<file path="src/rtl/sum_arbiter.sv">
// sum_arbiter: round-robin, lockable sharing of one combinational adder
// between N sequential clients, with a hold-cycle counter and sticky watchdog.
module sum_arbiter #(
    parameter int unsigned N        = 4,
    parameter int unsigned WIDTH    = 16,
    parameter int unsigned MAX_HOLD = 255,
    parameter int unsigned IDX_W    = 3
) (
    input  logic                 clk,
    input  logic                 rst,
    input  logic [N-1:0]         req,
    input  logic [N*WIDTH-1:0]   cl_a,
    input  logic [N*WIDTH-1:0]   cl_b,
    output logic [N-1:0]         gnt,
    output logic [WIDTH-1:0]     cl_result,
    output logic [WIDTH-1:0]     sum_in_a,
    output logic [WIDTH-1:0]     sum_in_b,
    input  logic [WIDTH-1:0]     sum_out,
    output logic                 busy,
    output logic [IDX_W-1:0]     owner,
    output logic [15:0]          hold_cnt,
    output logic                 err
);

    localparam int unsigned     CNT_W      = 16;
    localparam logic [CNT_W-1:0] CNT_MAX    = '1;
    localparam logic [CNT_W-1:0] HOLD_LIMIT = CNT_W'(MAX_HOLD);

    logic [IDX_W-1:0] last;
    logic             owner_req;
    logic [2*N-1:0]   req_dbl;
    logic [N-1:0]     req_rot;
    logic [IDX_W:0]   rot_amt;
    logic             found;
    int unsigned      pos;
    logic [IDX_W-1:0] pick;

    logic [N-1:0]     gnt_nxt;
    logic [CNT_W-1:0] hold_nxt;
    logic             busy_nxt;
    logic [IDX_W-1:0] owner_nxt;
    logic [IDX_W-1:0] last_nxt;
    logic             err_nxt;

    // Round-robin pick: rotate requests so the client after `last` sits at bit 0.
    always_comb begin
        req_dbl = {req, req};
        rot_amt = (IDX_W+1)'(last) + (IDX_W+1)'(1);
        req_rot = N'(req_dbl >> rot_amt);
        found   = 1'b0;
        pos     = 0;
        for (int unsigned i = 0; i < N; i++) begin
            if (!found && req_rot[i]) begin
                found = 1'b1;
                pos   = i;
            end
        end
        pick = IDX_W'((32'(last) + 32'd1 + pos) % N);
    end

    assign owner_req = |(gnt & req);

    // Next grant state: hold the lock while the owner requests, else re-arbitrate.
    always_comb begin
        gnt_nxt   = gnt;
        hold_nxt  = hold_cnt;
        owner_nxt = owner;
        last_nxt  = last;
        if (owner_req) begin
            hold_nxt = (hold_cnt == CNT_MAX) ? hold_cnt : hold_cnt + CNT_W'(1);
        end else if (found) begin
            gnt_nxt   = N'(1) << pick;
            owner_nxt = pick;
            last_nxt  = pick;
            hold_nxt  = CNT_W'(1);
        end else begin
            gnt_nxt  = '0;
            hold_nxt = '0;
        end
        busy_nxt = |gnt_nxt;
        err_nxt  = err | (busy_nxt && (hold_nxt >= HOLD_LIMIT));
    end

    // State registers; reset leaves client 0 with top priority.
    always_ff @(posedge clk) begin
        if (rst) begin
            gnt      <= '0;
            busy     <= 1'b0;
            owner    <= '0;
            last     <= IDX_W'(N - 1);
            hold_cnt <= '0;
            err      <= 1'b0;
        end else begin
            gnt      <= gnt_nxt;
            busy     <= busy_nxt;
            owner    <= owner_nxt;
            last     <= last_nxt;
            hold_cnt <= hold_nxt;
            err      <= err_nxt;
        end
    end

    // Operand mux: one-hot OR of the granted client's operands, zero when idle.
    always_comb begin
        sum_in_a = '0;
        sum_in_b = '0;
        for (int unsigned i = 0; i < N; i++) begin
            if (gnt[i]) begin
                sum_in_a = sum_in_a | cl_a[i*WIDTH +: WIDTH];
                sum_in_b = sum_in_b | cl_b[i*WIDTH +: WIDTH];
            end
        end
    end

    assign cl_result = sum_out;

endmodule

</file>
<file path="config.mk">
export PLATFORM = ihp-sg13g2
export DESIGN_NAME = sum_arbiter
export DESIGN_NICKNAME = d
export VERILOG_FILES = /design/src/rtl/sum_arbiter.sv
export SDC_FILE = /design/constraint.sdc
export NUM_CORES = 1
export LEC_CHECK = 0
export ABC_AREA = 1
export ABC_CLOCK_PERIOD_IN_PS = 2000
export BUFFER_PORTS_ARGS = -buffer_cell sg13g2_buf_2
export CORE_MARGIN = 24
export CORE_UTILIZATION = 42
export CTS_BUF_LIST = sg13g2_buf_16
export CTS_CLUSTER_DIAMETER = 40
export CTS_CLUSTER_SIZE = 6
export DETAILED_ROUTE_END_ITERATION = 12
export HOLD_SLACK_MARGIN = 0.1
export PLACE_DENSITY = 0.83
export SYNTH_ARGS = -nofsm -noshare
export SYNTH_HDL_FRONTEND = slang
export SYNTH_SLANG_ARGS = --single-unit
</file>
<file path="constraint.sdc">
create_clock -name clk -period 2 [get_ports clk]
set_clock_uncertainty 0.05 [all_clocks]
set_input_delay 0.4 -clock clk [delete_from_list [all_inputs] [get_ports clk]]
set_output_delay 0.4 -clock clk [all_outputs]
set_load 0.005 [all_outputs]
</file>
==> results of run 1 <==
## per-layer routing
metal | wire (um) | vias to the layer above
Metal5 | 0 | -
Metal3 | 7540 | 144
Metal1 | - | 1650
Metal4 | 976 | 0
Metal2 | 8170 | 1492
## worst max path at each step
| stage | endpoint | slack (ps) | cells past startpoint |
|---|---|---|---|
| after floorplan | err | 230 | 15 |
| after CTS | err | 30 | 13 |
| after global routing | err | -50 | 16 |
| final | err | 120 | 16 |
| after detailed placement | err | 70 | 13 |
| after global placement | err | 160 | 13 |
## critical path: cells and delay by family (launching register included)
family / cells / cell delay, ps
and+or+nand+nor: 14 / 1310
buffers and inverters: 2 / 220
DFF: 1 / 200
## cell usage in the layout, fill, tap and decap left out, types with 12 or more instances in the layout
cell type and n:
sg13g2_nor2_1 18, sg13g2_a21oi_1 20, sg13g2_nand3_1 12, sg13g2_o21ai_1 13, sg13g2_nand2_1 164, sg13g2_buf_1 34
sg13g2_inv_1 24, sg13g2_nand4_1 35, sg13g2_dfrbpq_1 24, sg13g2_tiehi 26, sg13g2_buf_2 190
## registers in the layout (all words and copies together) (netlist names)
name      count
err           1
owner         2
last          2
hold_cnt     16
gnt           4
busy          1
## synthesized netlist by cell type
cell type | count | area share
sg13g2_nor2b_1 | 3 | 0.0065
sg13g2_tiehi | 1 | 0.0017
sg13g2_buf_1 | 36 | 0.062
sg13g2_mux2_1 | 1 | 0.0043
sg13g2_xor2_1 | 1 | 0.0035
sg13g2_a21oi_1 | 20 | 0.043
sg13g2_buf_4 | 1 | 0.0035
sg13g2_nor2_2 | 2 | 0.0052
sg13g2_a22oi_1 | 2 | 0.0052
sg13g2_tielo | 1 | 0.0017
sg13g2_xnor2_1 | 9 | 0.031
sg13g2_nor2_1 | 18 | 0.031
sg13g2_inv_2 | 1 | 0.0017
sg13g2_nand2b_1 | 4 | 0.0087
sg13g2_dfrbpq_1 | 26 | 0.30
sg13g2_nand2_2 | 6 | 0.016
sg13g2_nand3_1 | 12 | 0.026
sg13g2_nand4_1 | 35 | 0.091
sg13g2_o21ai_1 | 13 | 0.028
sg13g2_nand2_1 | 164 | 0.28
sg13g2_inv_1 | 22 | 0.029
sg13g2_and2_1 | 1 | 0.0022
sg13g2_nor3_2 | 3 | 0.012
## per-stage QoR
step / area [um2] / setup WS [ps] / cells
global placement: 6000 / 156 / 584
detailed placement: 6000 / 67.7 / 584
finish: 6330 / 116 / 602
global route: 6330 / -47.9 / 602
CTS: 6230 / 30.9 / 591
floorplan: 4380 / 226 / 407
## cell type report
class,count,area share
multi-input combinational,294,0.396
tie,27,0.0310
clock buffer,5,0.0358
inverter,23,0.0201
timing repair buffer,225,0.314
clock inverter,2,0.00172
sequential,26,0.202
## kinds of logic (layout without fill, tap and decap cells)
| family | Yosys count | in the layout |
|---|---|---|
| AO/OA/AOI/OAI | 35 | 35 |
| XOR/XNOR | 10 | 10 |
| buffers and inverters | 60 | 255 |
| flip-flops | 26 | 26 |
| multiplexers | 1 | 1 |
| other | 2 | 27 |
| AND/OR/NAND/NOR | 248 | 248 |
## power groups by stage
| stage | logic (mW) | clock network, mW | registers [mW] |
|---|---|---|---|
| floorplan | 0.620 | 0 | 0.836 |
| global placement | 1.11 | 0 | 0.857 |
| detailed placement | 1.14 | 0 | 0.860 |
| CTS | 1.16 | 0.518 | 0.856 |
| global route | 1.31 | 0.536 | 0.863 |
| finish | 1.18 | 0.511 | 0.855 |
## repair_timing
| item | CTS | global route |
|---|---|---|
| setup endpoints to repair | 0 | 9 |
| resized for setup | 0 | 2 |
| hold buffers | 0 | 0 |
| setup buffers | 0 | 11 |
==> run metrics, run 1 <==
Detailed Place HPWL=14700 um; number of vias per cell=5.46; sequential fraction of design power=0.336; number of distinct library cells after synthesis=23; number of max-fanout violations in the final report=0; clock insertion delay at the later pin of the skew report=130 ps; FF-to-FF Start=hold_cnt[1]; total negative setup slack=0 ps; Max Clk Rate=531 MHz; first-iteration detailed-routing DRC count=256; clock network fraction of design power=0.201; Top Usage Layer GRT=Metal2; category of the worst setup path launch point=register; Hold WC Path Type=register to register; critical path peak fanout=7; Detail Route Antenna Nets=0; Critical Path RT=1970 ps; basic-gate share of the synthesized area counting and, or, nand and nor cells=0.481; Worst Hold Depth=2; final clock period utilization by the worst path=0.942; final critical-path required period=1880 ps; final-layout fill cell count=524; area growth from synthesis to layout=50.8%; total area of multi-input combinational cells=2500 um2; register-to-register setup slack=120 ps; power per cell area=402 nW/um2; Hold Crit Start=owner[1]; tap cells=0; Sw Pwr=0.873 mW; antenna violations before repair=0; tightest hold margin=258 ps; measured slew at the worst slew-check pin=201 ps; DRC viols=0; slowest cell delay on critical path=210 ps; number of storage elements in the synthesis netlist=26; library cell appearing most often on the critical path=sg13g2_nand2_2; number of buffer cells added on primary ports=189; Worst-path clk slew=20 ps; Net Sw Frac=0.343; # setup viols final=0; Metal2 track demand over resource=0.249; proportion of layout cells with a drive suffix above 1=0.349; Root Driver=sg13g2_buf_16; Setup Crit Path Kind=register to register; routability congestion estimate from global placement=0.703; status=complete, no violations; summed instance area of the synthesized netlist=4190 um2; CTS max path bufs=2; Sequential cell area=1280 um2; Die Y=148 um; count of TritonRoute iterations in the first routing pass=4; antenna cells=0; worst slew margin relative to its limit=0.920; end point of the worst hold path=owner[1]; mux cell area share after synthesis=0.00433; placeable core region=9430 um2; vias in the first global route=3157; cells traversed along the worst timing path=nand2_2, nor3_2, nand4_1, nor3_2, buf_2, nand4_1, nor3_2, nand3_1, buf_4, nand2_2, nand2_2, nor2_2, nand2_2, nor2_2, nor2_1, nor2b_1; leakage=232 nW; clock tree from TritonCTS=built; synthesized-area fraction occupied by ao, oa, aoi and oai cells=0.0765; part of the total power dissipated in combinational logic=0.463; global-route wire length before repair=23700 um; Final Routed Wirelength=16700 um; endpoints failing hold=0; count of mapped cells out of synthesis=382; combined global-route utilization of all metal layers=0.0988; DIE AREA=21900 um2; share of the synthesized netlist area taken by xor and xnor gates=0.0346; Util after Layout=0.671; largest net degree at the start of global routing=9; number of nets in the layout=752; via count=3286; sequential area share after synthesis=0.304; count of maximum capacitance violations=0; boundary pin count=223; width of the die=148 um; TritonCTS Sinks=26; Yosys Warn Count=1; capture instance of the worst register-to-register path=err; capturing element type of the critical path=register; Avg Inst Size Synth=11.0 um2; TritonCTS Buffers=5; peak ir drop on the vdd network=3900 uV; main combinational cell family by area after synthesis=simple AND/OR/NAND/NOR gates; average wire length per cell after detail routing=27.7 um; Metal3 Track Usage GR=0.155; CTS H-Tree Depth=2; Critical Path Start=hold_cnt[1]; site row count=25; Metal4 layer usage reported by global route=0.00273; total congestion overflow after global routing=0; Pins Over Slew Limit=0; effective utilization at floorplan=0.445; number of cells on the worst reg-to-reg path=16; arrival time at the worst endpoint=1850 ps; total power consumption of the routed design=2.55 mW; library cell contributing the largest single delay on the critical path=sg13g2_nand4_1; Internal Dissipation=1.67 mW
No activity file was read; power rests on OpenSTA's default activity.
==> run 2: changes to the inputs <==
--- a/config.mk
+++ b/config.mk
@@ -6,16 +6,16 @@
 export NUM_CORES = 1
 export LEC_CHECK = 0
 export ABC_AREA = 1
-export ABC_CLOCK_PERIOD_IN_PS = 2000
+export ABC_CLOCK_PERIOD_IN_PS = 2450
 export BUFFER_PORTS_ARGS = -buffer_cell sg13g2_buf_2
 export CORE_MARGIN = 24
-export CORE_UTILIZATION = 42
+export CORE_UTILIZATION = 45
 export CTS_BUF_LIST = sg13g2_buf_16
 export CTS_CLUSTER_DIAMETER = 40
 export CTS_CLUSTER_SIZE = 6
 export DETAILED_ROUTE_END_ITERATION = 12
 export HOLD_SLACK_MARGIN = 0.1
-export PLACE_DENSITY = 0.83
+export PLACE_DENSITY = 0.88
 export SYNTH_ARGS = -nofsm -noshare
 export SYNTH_HDL_FRONTEND = slang
 export SYNTH_SLANG_ARGS = --single-unit
==> constraint.sdc (replaced) <==
create_clock -name clk -period 2.45 [get_ports clk]
set_clock_uncertainty 0.05 [all_clocks]
set_input_delay 0.49 -clock clk [delete_from_list [all_inputs] [get_ports clk]]
set_output_delay 0.49 -clock clk [all_outputs]
set_load 0.005 [all_outputs]
==> run 2 against run 1 <==
  * Fmax shrank 14%
  * Final cell count shrank 1.5%
  * Die area shrank 4.5%
  * Global-route usage grew 0.55 points
  * Largest cell class unchanged
  * Design area shrank 1.2%
  * Via count grew 0.82%
  * Critical path type unchanged
  * Routed wire length grew 0.85%
  * Non-clock buffer count shrank 9
  * First-iteration DRC count shrank 13%
  * Sequential cell count is the same
  * Highest routed layer is now Metal5
  * Critical path depth shrank 3
==> run metrics, run 2 (synthesized netlist as in run 1, its figures left out) <==
site row count=24 (was 25); worst slew margin relative to its limit=0.884 (was 0.920); flip-flop count of the largest register after layout=16 (unchanged); DRC viols=0 (unchanged); endpoints failing hold=0 (unchanged); FF-to-FF Start=hold_cnt[0] (was hold_cnt[1]); power per cell area=336 nW/um2 (was 402 nW/um2); combined global-route utilization of all metal layers=0.104 (was 0.0988); peak ir drop on the vdd network=4660 uV (was 3900 uV); boundary pin count=223 (unchanged); Root Driver=sg13g2_buf_16 (unchanged); via count=3313 (was 3286); Hold WC Path Type=register to register (unchanged); # setup viols final=0 (unchanged); count of TritonRoute iterations in the first routing pass=4 (unchanged); leading cell type in the layout, fill and taps excluded=sg13g2_buf_2 (unchanged); global-route wire length before repair=24300 um (was 23700 um); leakage=199 nW (was 232 nW); clock tree from TritonCTS=built (unchanged); Hold Crit Start=owner[1] (unchanged); TritonCTS Buffers=5 (unchanged); register-to-register setup slack=270 ps (was 120 ps); final critical-path required period=2180 ps (was 1880 ps); Pins Over Slew Limit=0 (unchanged); clock insertion delay at the later pin of the skew report=130 ps (about the same); Util after Layout=0.714 (was 0.671); Worst Hold Depth=2 (unchanged); effective utilization at floorplan=0.479 (was 0.445); antenna violations before repair=0 (unchanged); largest net degree at the start of global routing=9 (unchanged); Max Clk Rate=459 MHz (was 531 MHz); register ranked first by flip-flop count=hold_cnt (unchanged); CTS max path bufs=2 (unchanged); tap cells=0 (unchanged); measured slew at the worst slew-check pin=290 ps (was 201 ps); Detail Route Antenna Nets=0 (unchanged); Detailed Place HPWL=15000 um (was 14700 um); count of maximum capacitance violations=0 (unchanged); antenna cells=0 (unchanged); number of cells on the worst reg-to-reg path=13 (was 16); total congestion overflow after global routing=0 (unchanged); critical path peak fanout=8 (was 7); DP Area=6000 um2 (about the same); status=complete, no violations (unchanged); final clock period utilization by the worst path=0.889 (was 0.942); PnR worst setup slack=272 ps (was 116 ps); TritonCTS Sinks=26 (unchanged); most frequent cells in the layout=sg13g2_buf_2 (189), sg13g2_nand2_1 (164), sg13g2_nand4_1 (35) (was sg13g2_buf_2 (190), sg13g2_nand2_1 (164), sg13g2_nand4_1 (35)); category of the worst setup path launch point=register (unchanged); final cell area excluding filler cells=6250 um2 (was 6330 um2); total negative setup slack=0 ps (unchanged); number of nets in the layout=743 (was 752); Critical Path RT=2420 ps (was 1970 ps); arrival time at the worst endpoint=2140 ps (was 1850 ps); setup slack after placement=185 ps (was 67.7 ps); DIE AREA=20900 um2 (was 21900 um2); first-iteration detailed-routing DRC count=223 (was 256); number of vias per cell=5.59 (was 5.46); area growth from synthesis to layout=49.0% (was 50.8%); capture instance of the worst register-to-register path=err (unchanged); hold-fix buffer count after cts=0 (unchanged); number of buffer cells added on primary ports=189 (unchanged); width of the die=145 um (was 148 um); proportion of layout cells with a drive suffix above 1=0.347 (was 0.349); leading registers by flop count=hold_cnt: 16 flops, gnt: 4 flops (unchanged); CTS H-Tree Depth=2 (unchanged); capturing element type of the critical path=register (unchanged); Final Routed Wirelength=16800 um (was 16700 um); vias in the first global route=3169 (was 3157); Setup Crit Path Kind=register to register (unchanged); routability congestion estimate from global placement=0.761 (was 0.703); Worst-path clk slew=20 ps (about the same); average wire length per cell after detail routing=28.4 um (was 27.7 um); setup repair after global routing missed its margin=false; placeable core region=8750 um2 (was 9430 um2); Critical Path Start=hold_cnt[0] (was hold_cnt[1]); Die Y=145 um (was 148 um); end point of the worst hold path=owner[1] (unchanged); number of max-fanout violations in the final report=0 (unchanged)
-- run 2: what timing repair did --
item | in CTS | in global routing
setup buffers | 0 | 1
gates resized for setup | 0 | 0
setup endpoints to repair | 0 | 3
-- run 2: final cells by class --
cell class	count	area [um2]
Fill cell	438	2500
Sequential cell	26	1270
Clock buffer	5	227
Inverter	23	127
Clock inverter	2	10.9
Tie cell	27	196
Multi-Input combinational cell	294	2500
Timing Repair Buffer	216	1910
-- run 2: critical path: stages, from the launching register on --
cell and delay [ps]:
sg13g2_dfrbpq_1 240, sg13g2_nand2_2 90, sg13g2_nor3_2 130, sg13g2_nand4_1 240, sg13g2_nor3_2 220, sg13g2_nand4_1 210, sg13g2_nor3_2 110, sg13g2_nand3_1 290
sg13g2_buf_1 210, sg13g2_nand3_1 70, sg13g2_nand2_1 50, sg13g2_nand3_1 60, sg13g2_nor2_1 40, sg13g2_nor2b_1 40
-- run 2: routing by layer --
layer / track usage / vias to the layer above / wire length, um
Metal2: 0.241 / 1541 / 7900
Metal1: - / 1637 / -
Metal4: 0.00474 / 2 / 795
Metal3: 0.178 / 133 / 8080
Metal5: 0.00118 / - / 50
-- run 2: through the flow --
stage	hold WS, ps	total power, mW	std cells
after floorplan	241	1.19	407
after global placement	250	1.61	585
after detailed placement	263	1.66	585
after CTS	278	2.09	592
after global routing	289	2.21	593
final	280	2.10	593
-- run 2: where the power goes --
part | internal, mW | switching (mW) | total (mW)
sequential | 0.655 | 0.0360 | 0.691
clock | 0.299 | 0.119 | 0.418
combinational | 0.411 | 0.578 | 0.989
total | 1.37 | 0.733 | 2.10
-- run 2: how the worst max path moves through the flow --
stage                     endpoint  slack (ps)
after CTS                      err         170
after floorplan                err         680
after detailed placement       err         180
after global routing           err          70
final                          err         270
after global placement         err         350
==> run 3: changes to the inputs <==
--- a/config.mk
+++ b/config.mk
@@ -16,6 +16,7 @@
 export DETAILED_ROUTE_END_ITERATION = 12
 export HOLD_SLACK_MARGIN = 0.1
 export PLACE_DENSITY = 0.88
+export REMOVE_ABC_BUFFERS = 1
 export SYNTH_ARGS = -nofsm -noshare
 export SYNTH_HDL_FRONTEND = slang
 export SYNTH_SLANG_ARGS = --single-unit
==> run 3 against run 2 <==
  * Final cell count stayed put
  * Sequential power about the same
  * First-iteration DRC count increased by 30%
  * Count of clock-buffer cells in the layout did not move
  * Die area stayed put
==> run metrics, run 3 (synthesized netlist as in run 1, its figures left out) <==
Util after Layout=0.714 (about the same); arrival time at the worst endpoint=2240 ps (was 2140 ps); # setup viols final=0 (unchanged); Critical Path Start=hold_cnt[0] (unchanged); clock insertion delay at the later pin of the skew report=140 ps (was 130 ps); via count=3306 (was 3313); leading cell type in the layout, fill and taps excluded=sg13g2_buf_2 (unchanged); placeable core region=8750 um2 (unchanged); number of buffer cells added on primary ports=189 (unchanged); slowest cell delay on critical path=280 ps (was 290 ps); effective utilization at floorplan=0.479 (unchanged); Max Clk Rate=441 MHz (was 459 MHz); final critical-path required period=2270 ps (was 2180 ps); final-layout fill cell count=461 (was 438); global-route wire length before repair=24100 um (was 24300 um); Detail Route Antenna Nets=0 (unchanged); Hold WC Path Type=register to register (unchanged); FF-to-FF Start=hold_cnt[0] (unchanged); critical path capture point=err (unchanged); status=complete, no violations (unchanged); DIE AREA=20900 um2 (unchanged); Die Y=145 um (unchanged); TritonCTS Sinks=26 (unchanged); worst slew margin relative to its limit=0.883 (was 0.884); clock network fraction of design power=0.203 (was 0.199); boundary pin count=223 (unchanged); width of the die=145 um (unchanged); total congestion overflow after global routing=0 (unchanged); routability congestion estimate from global placement=0.677 (was 0.761); DP Area=6000 um2 (about the same); number of vias per cell=5.58 (was 5.59); Net Sw Frac=0.340 (was 0.349); area growth from synthesis to layout=49.0% (about the same); hold-fix buffer count after cts=0 (unchanged); number of nets in the layout=743 (unchanged); number of max-fanout violations in the final report=0 (unchanged); endpoints failing hold=0 (unchanged); total negative setup slack=0 ps (unchanged); peak ir drop on the vdd network=5870 uV (was 4660 uV); post-placement cell count=584 (was 585); tightest hold margin=262 ps (was 280 ps); register-to-register setup slack=180 ps (was 270 ps); cells traversed along the worst timing path=nand2_2, nor3_2, nand4_1, nor3_2, nand4_1, buf_2, nor3_2, nand3_1, buf_1, nand3_1, nand2_1, nand3_1, nor2_1, nor2b_1 (was nand2_2, nor3_2, nand4_1, nor3_2, nand4_1, nor3_2, nand3_1, buf_1, nand3_1, nand2_1, nand3_1, nor2_1, nor2b_1); Final Routed Wirelength=16700 um (was 16800 um); # resized after CTS=0 (unchanged); most frequent cells in the layout=sg13g2_buf_2 (190), sg13g2_nand2_1 (164), sg13g2_nand4_1 (35) (was sg13g2_buf_2 (189), sg13g2_nand2_1 (164), sg13g2_nand4_1 (35)); tap cells=0 (unchanged); total power consumption of the routed design=2.07 mW (was 2.10 mW); Pins Over Slew Limit=0 (unchanged); antenna violations before repair=0 (unchanged); Sequential cell area=1270 um2 (unchanged); number of cells on the worst reg-to-reg path=14 (was 13); PnR worst setup slack=184 ps (was 272 ps); vias in the first global route=3128 (was 3169); leading registers by flop count=hold_cnt: 16 flops, gnt: 4 flops (unchanged); capture instance of the worst register-to-register path=err (unchanged); antenna cells=0 (unchanged); largest net degree at the start of global routing=9 (unchanged); sequential fraction of design power=0.336 (was 0.329); measured slew at the worst slew-check pin=293 ps (was 290 ps); register ranked first by flip-flop count=hold_cnt (unchanged); flip-flop count of the largest register after layout=16 (unchanged); Critical Path RT=2420 ps (about the same); library cell contributing the largest single delay on the critical path=sg13g2_nand3_1 (unchanged); DRC viols=0 (unchanged); total area of multi-input combinational cells=2500 um2 (unchanged); Root Driver=sg13g2_buf_16 (unchanged); site row count=24 (unchanged); capturing element type of the critical path=register (unchanged); final cell area excluding filler cells=6250 um2 (about the same); count of maximum capacitance violations=0 (unchanged); power per cell area=331 nW/um2 (was 336 nW/um2); final clock period utilization by the worst path=0.925 (was 0.889); category of the worst setup path launch point=register (unchanged); CTS max path bufs=2 (unchanged); count of TritonRoute iterations in the first routing pass=5 (was 4); part of the total power dissipated in combinational logic=0.461 (was 0.471); combined global-route utilization of all metal layers=0.104 (about the same); clock tree from TritonCTS=built (unchanged); proportion of layout cells with a drive suffix above 1=0.349 (was 0.347); setup slack after placement=178 ps (was 185 ps); average wire length per cell after detail routing=28.2 um (was 28.4 um); Detailed Place HPWL=14700 um (was 15000 um); Worst-path clk slew=20 ps (about the same); leakage=195 nW (was 199 nW); first-iteration detailed-routing DRC count=291 (was 223); Sw Pwr=0.702 mW (was 0.733 mW); Setup Crit Path Kind=register to register (unchanged); TritonCTS Buffers=5 (unchanged); Internal Dissipation=1.36 mW (was 1.37 mW); Layout Cells excl Fill=593 (unchanged); CTS H-Tree Depth=2 (unchanged); critical path peak fanout=8 (unchanged)
-- run 3: critical path: cells and delay by family, from the launching register on --
| family | cells | cell delay (ps) |
|---|---|---|
| buffers and inverters | 2 | 330 |
| and+or+nand+nor | 12 | 1520 |
| DFF | 1 | 250 |
-- run 3: worst min path at each step --
stage | start | end | slack (ps) | cells after the start
6_report | owner[1] | owner[1] | 260 | 2
2_1_floorplan | owner[1] | owner[1] | 230 | 2
3_5_place_dp | owner[1] | owner[1] | 260 | 2
5_1_grt | owner[1] | owner[1] | 300 | 2
3_3_place_gp | owner[1] | owner[1] | 250 | 2
4_1_cts | owner[1] | owner[1] | 270 | 2
-- run 3: layout make-up --
cell class                 instances  area share
clock buffer                       5      0.0363
clock inverter                     2     0.00174
inverter                          23      0.0203
multi-input combinational        294       0.401
sequential                        26       0.204
tie                               27      0.0313
timing repair buffer             216       0.306
-- run 3: power groups by stage --
stage	combinational (mW)	clock (mW)	sequential, mW
2_1_floorplan	0.416	0	0.744
3_3_place_gp	0.913	0	0.696
3_5_place_dp	0.939	0	0.698
4_1_cts	0.945	0.425	0.694
5_1_grt	1.05	0.443	0.700
6_report	0.952	0.420	0.693
-- run 3: layer usage --
layer,part of all wire,vias up,wire length (um),global-route usage
Metal5,0,-,0,0
Metal4,0.048,0,797,0
Metal3,0.44,143,7300,0.160
Metal2,0.52,1526,8630,0.267
Metal1,-,1637,-,-
-- run 3: timing repair --
| item | in CTS | in global routing |
|---|---|---|
| setup buffers | 0 | 2 |
| endpoints found under the setup margin | 0 | 2 |
| endpoints found under the hold margin | 0 | 0 |
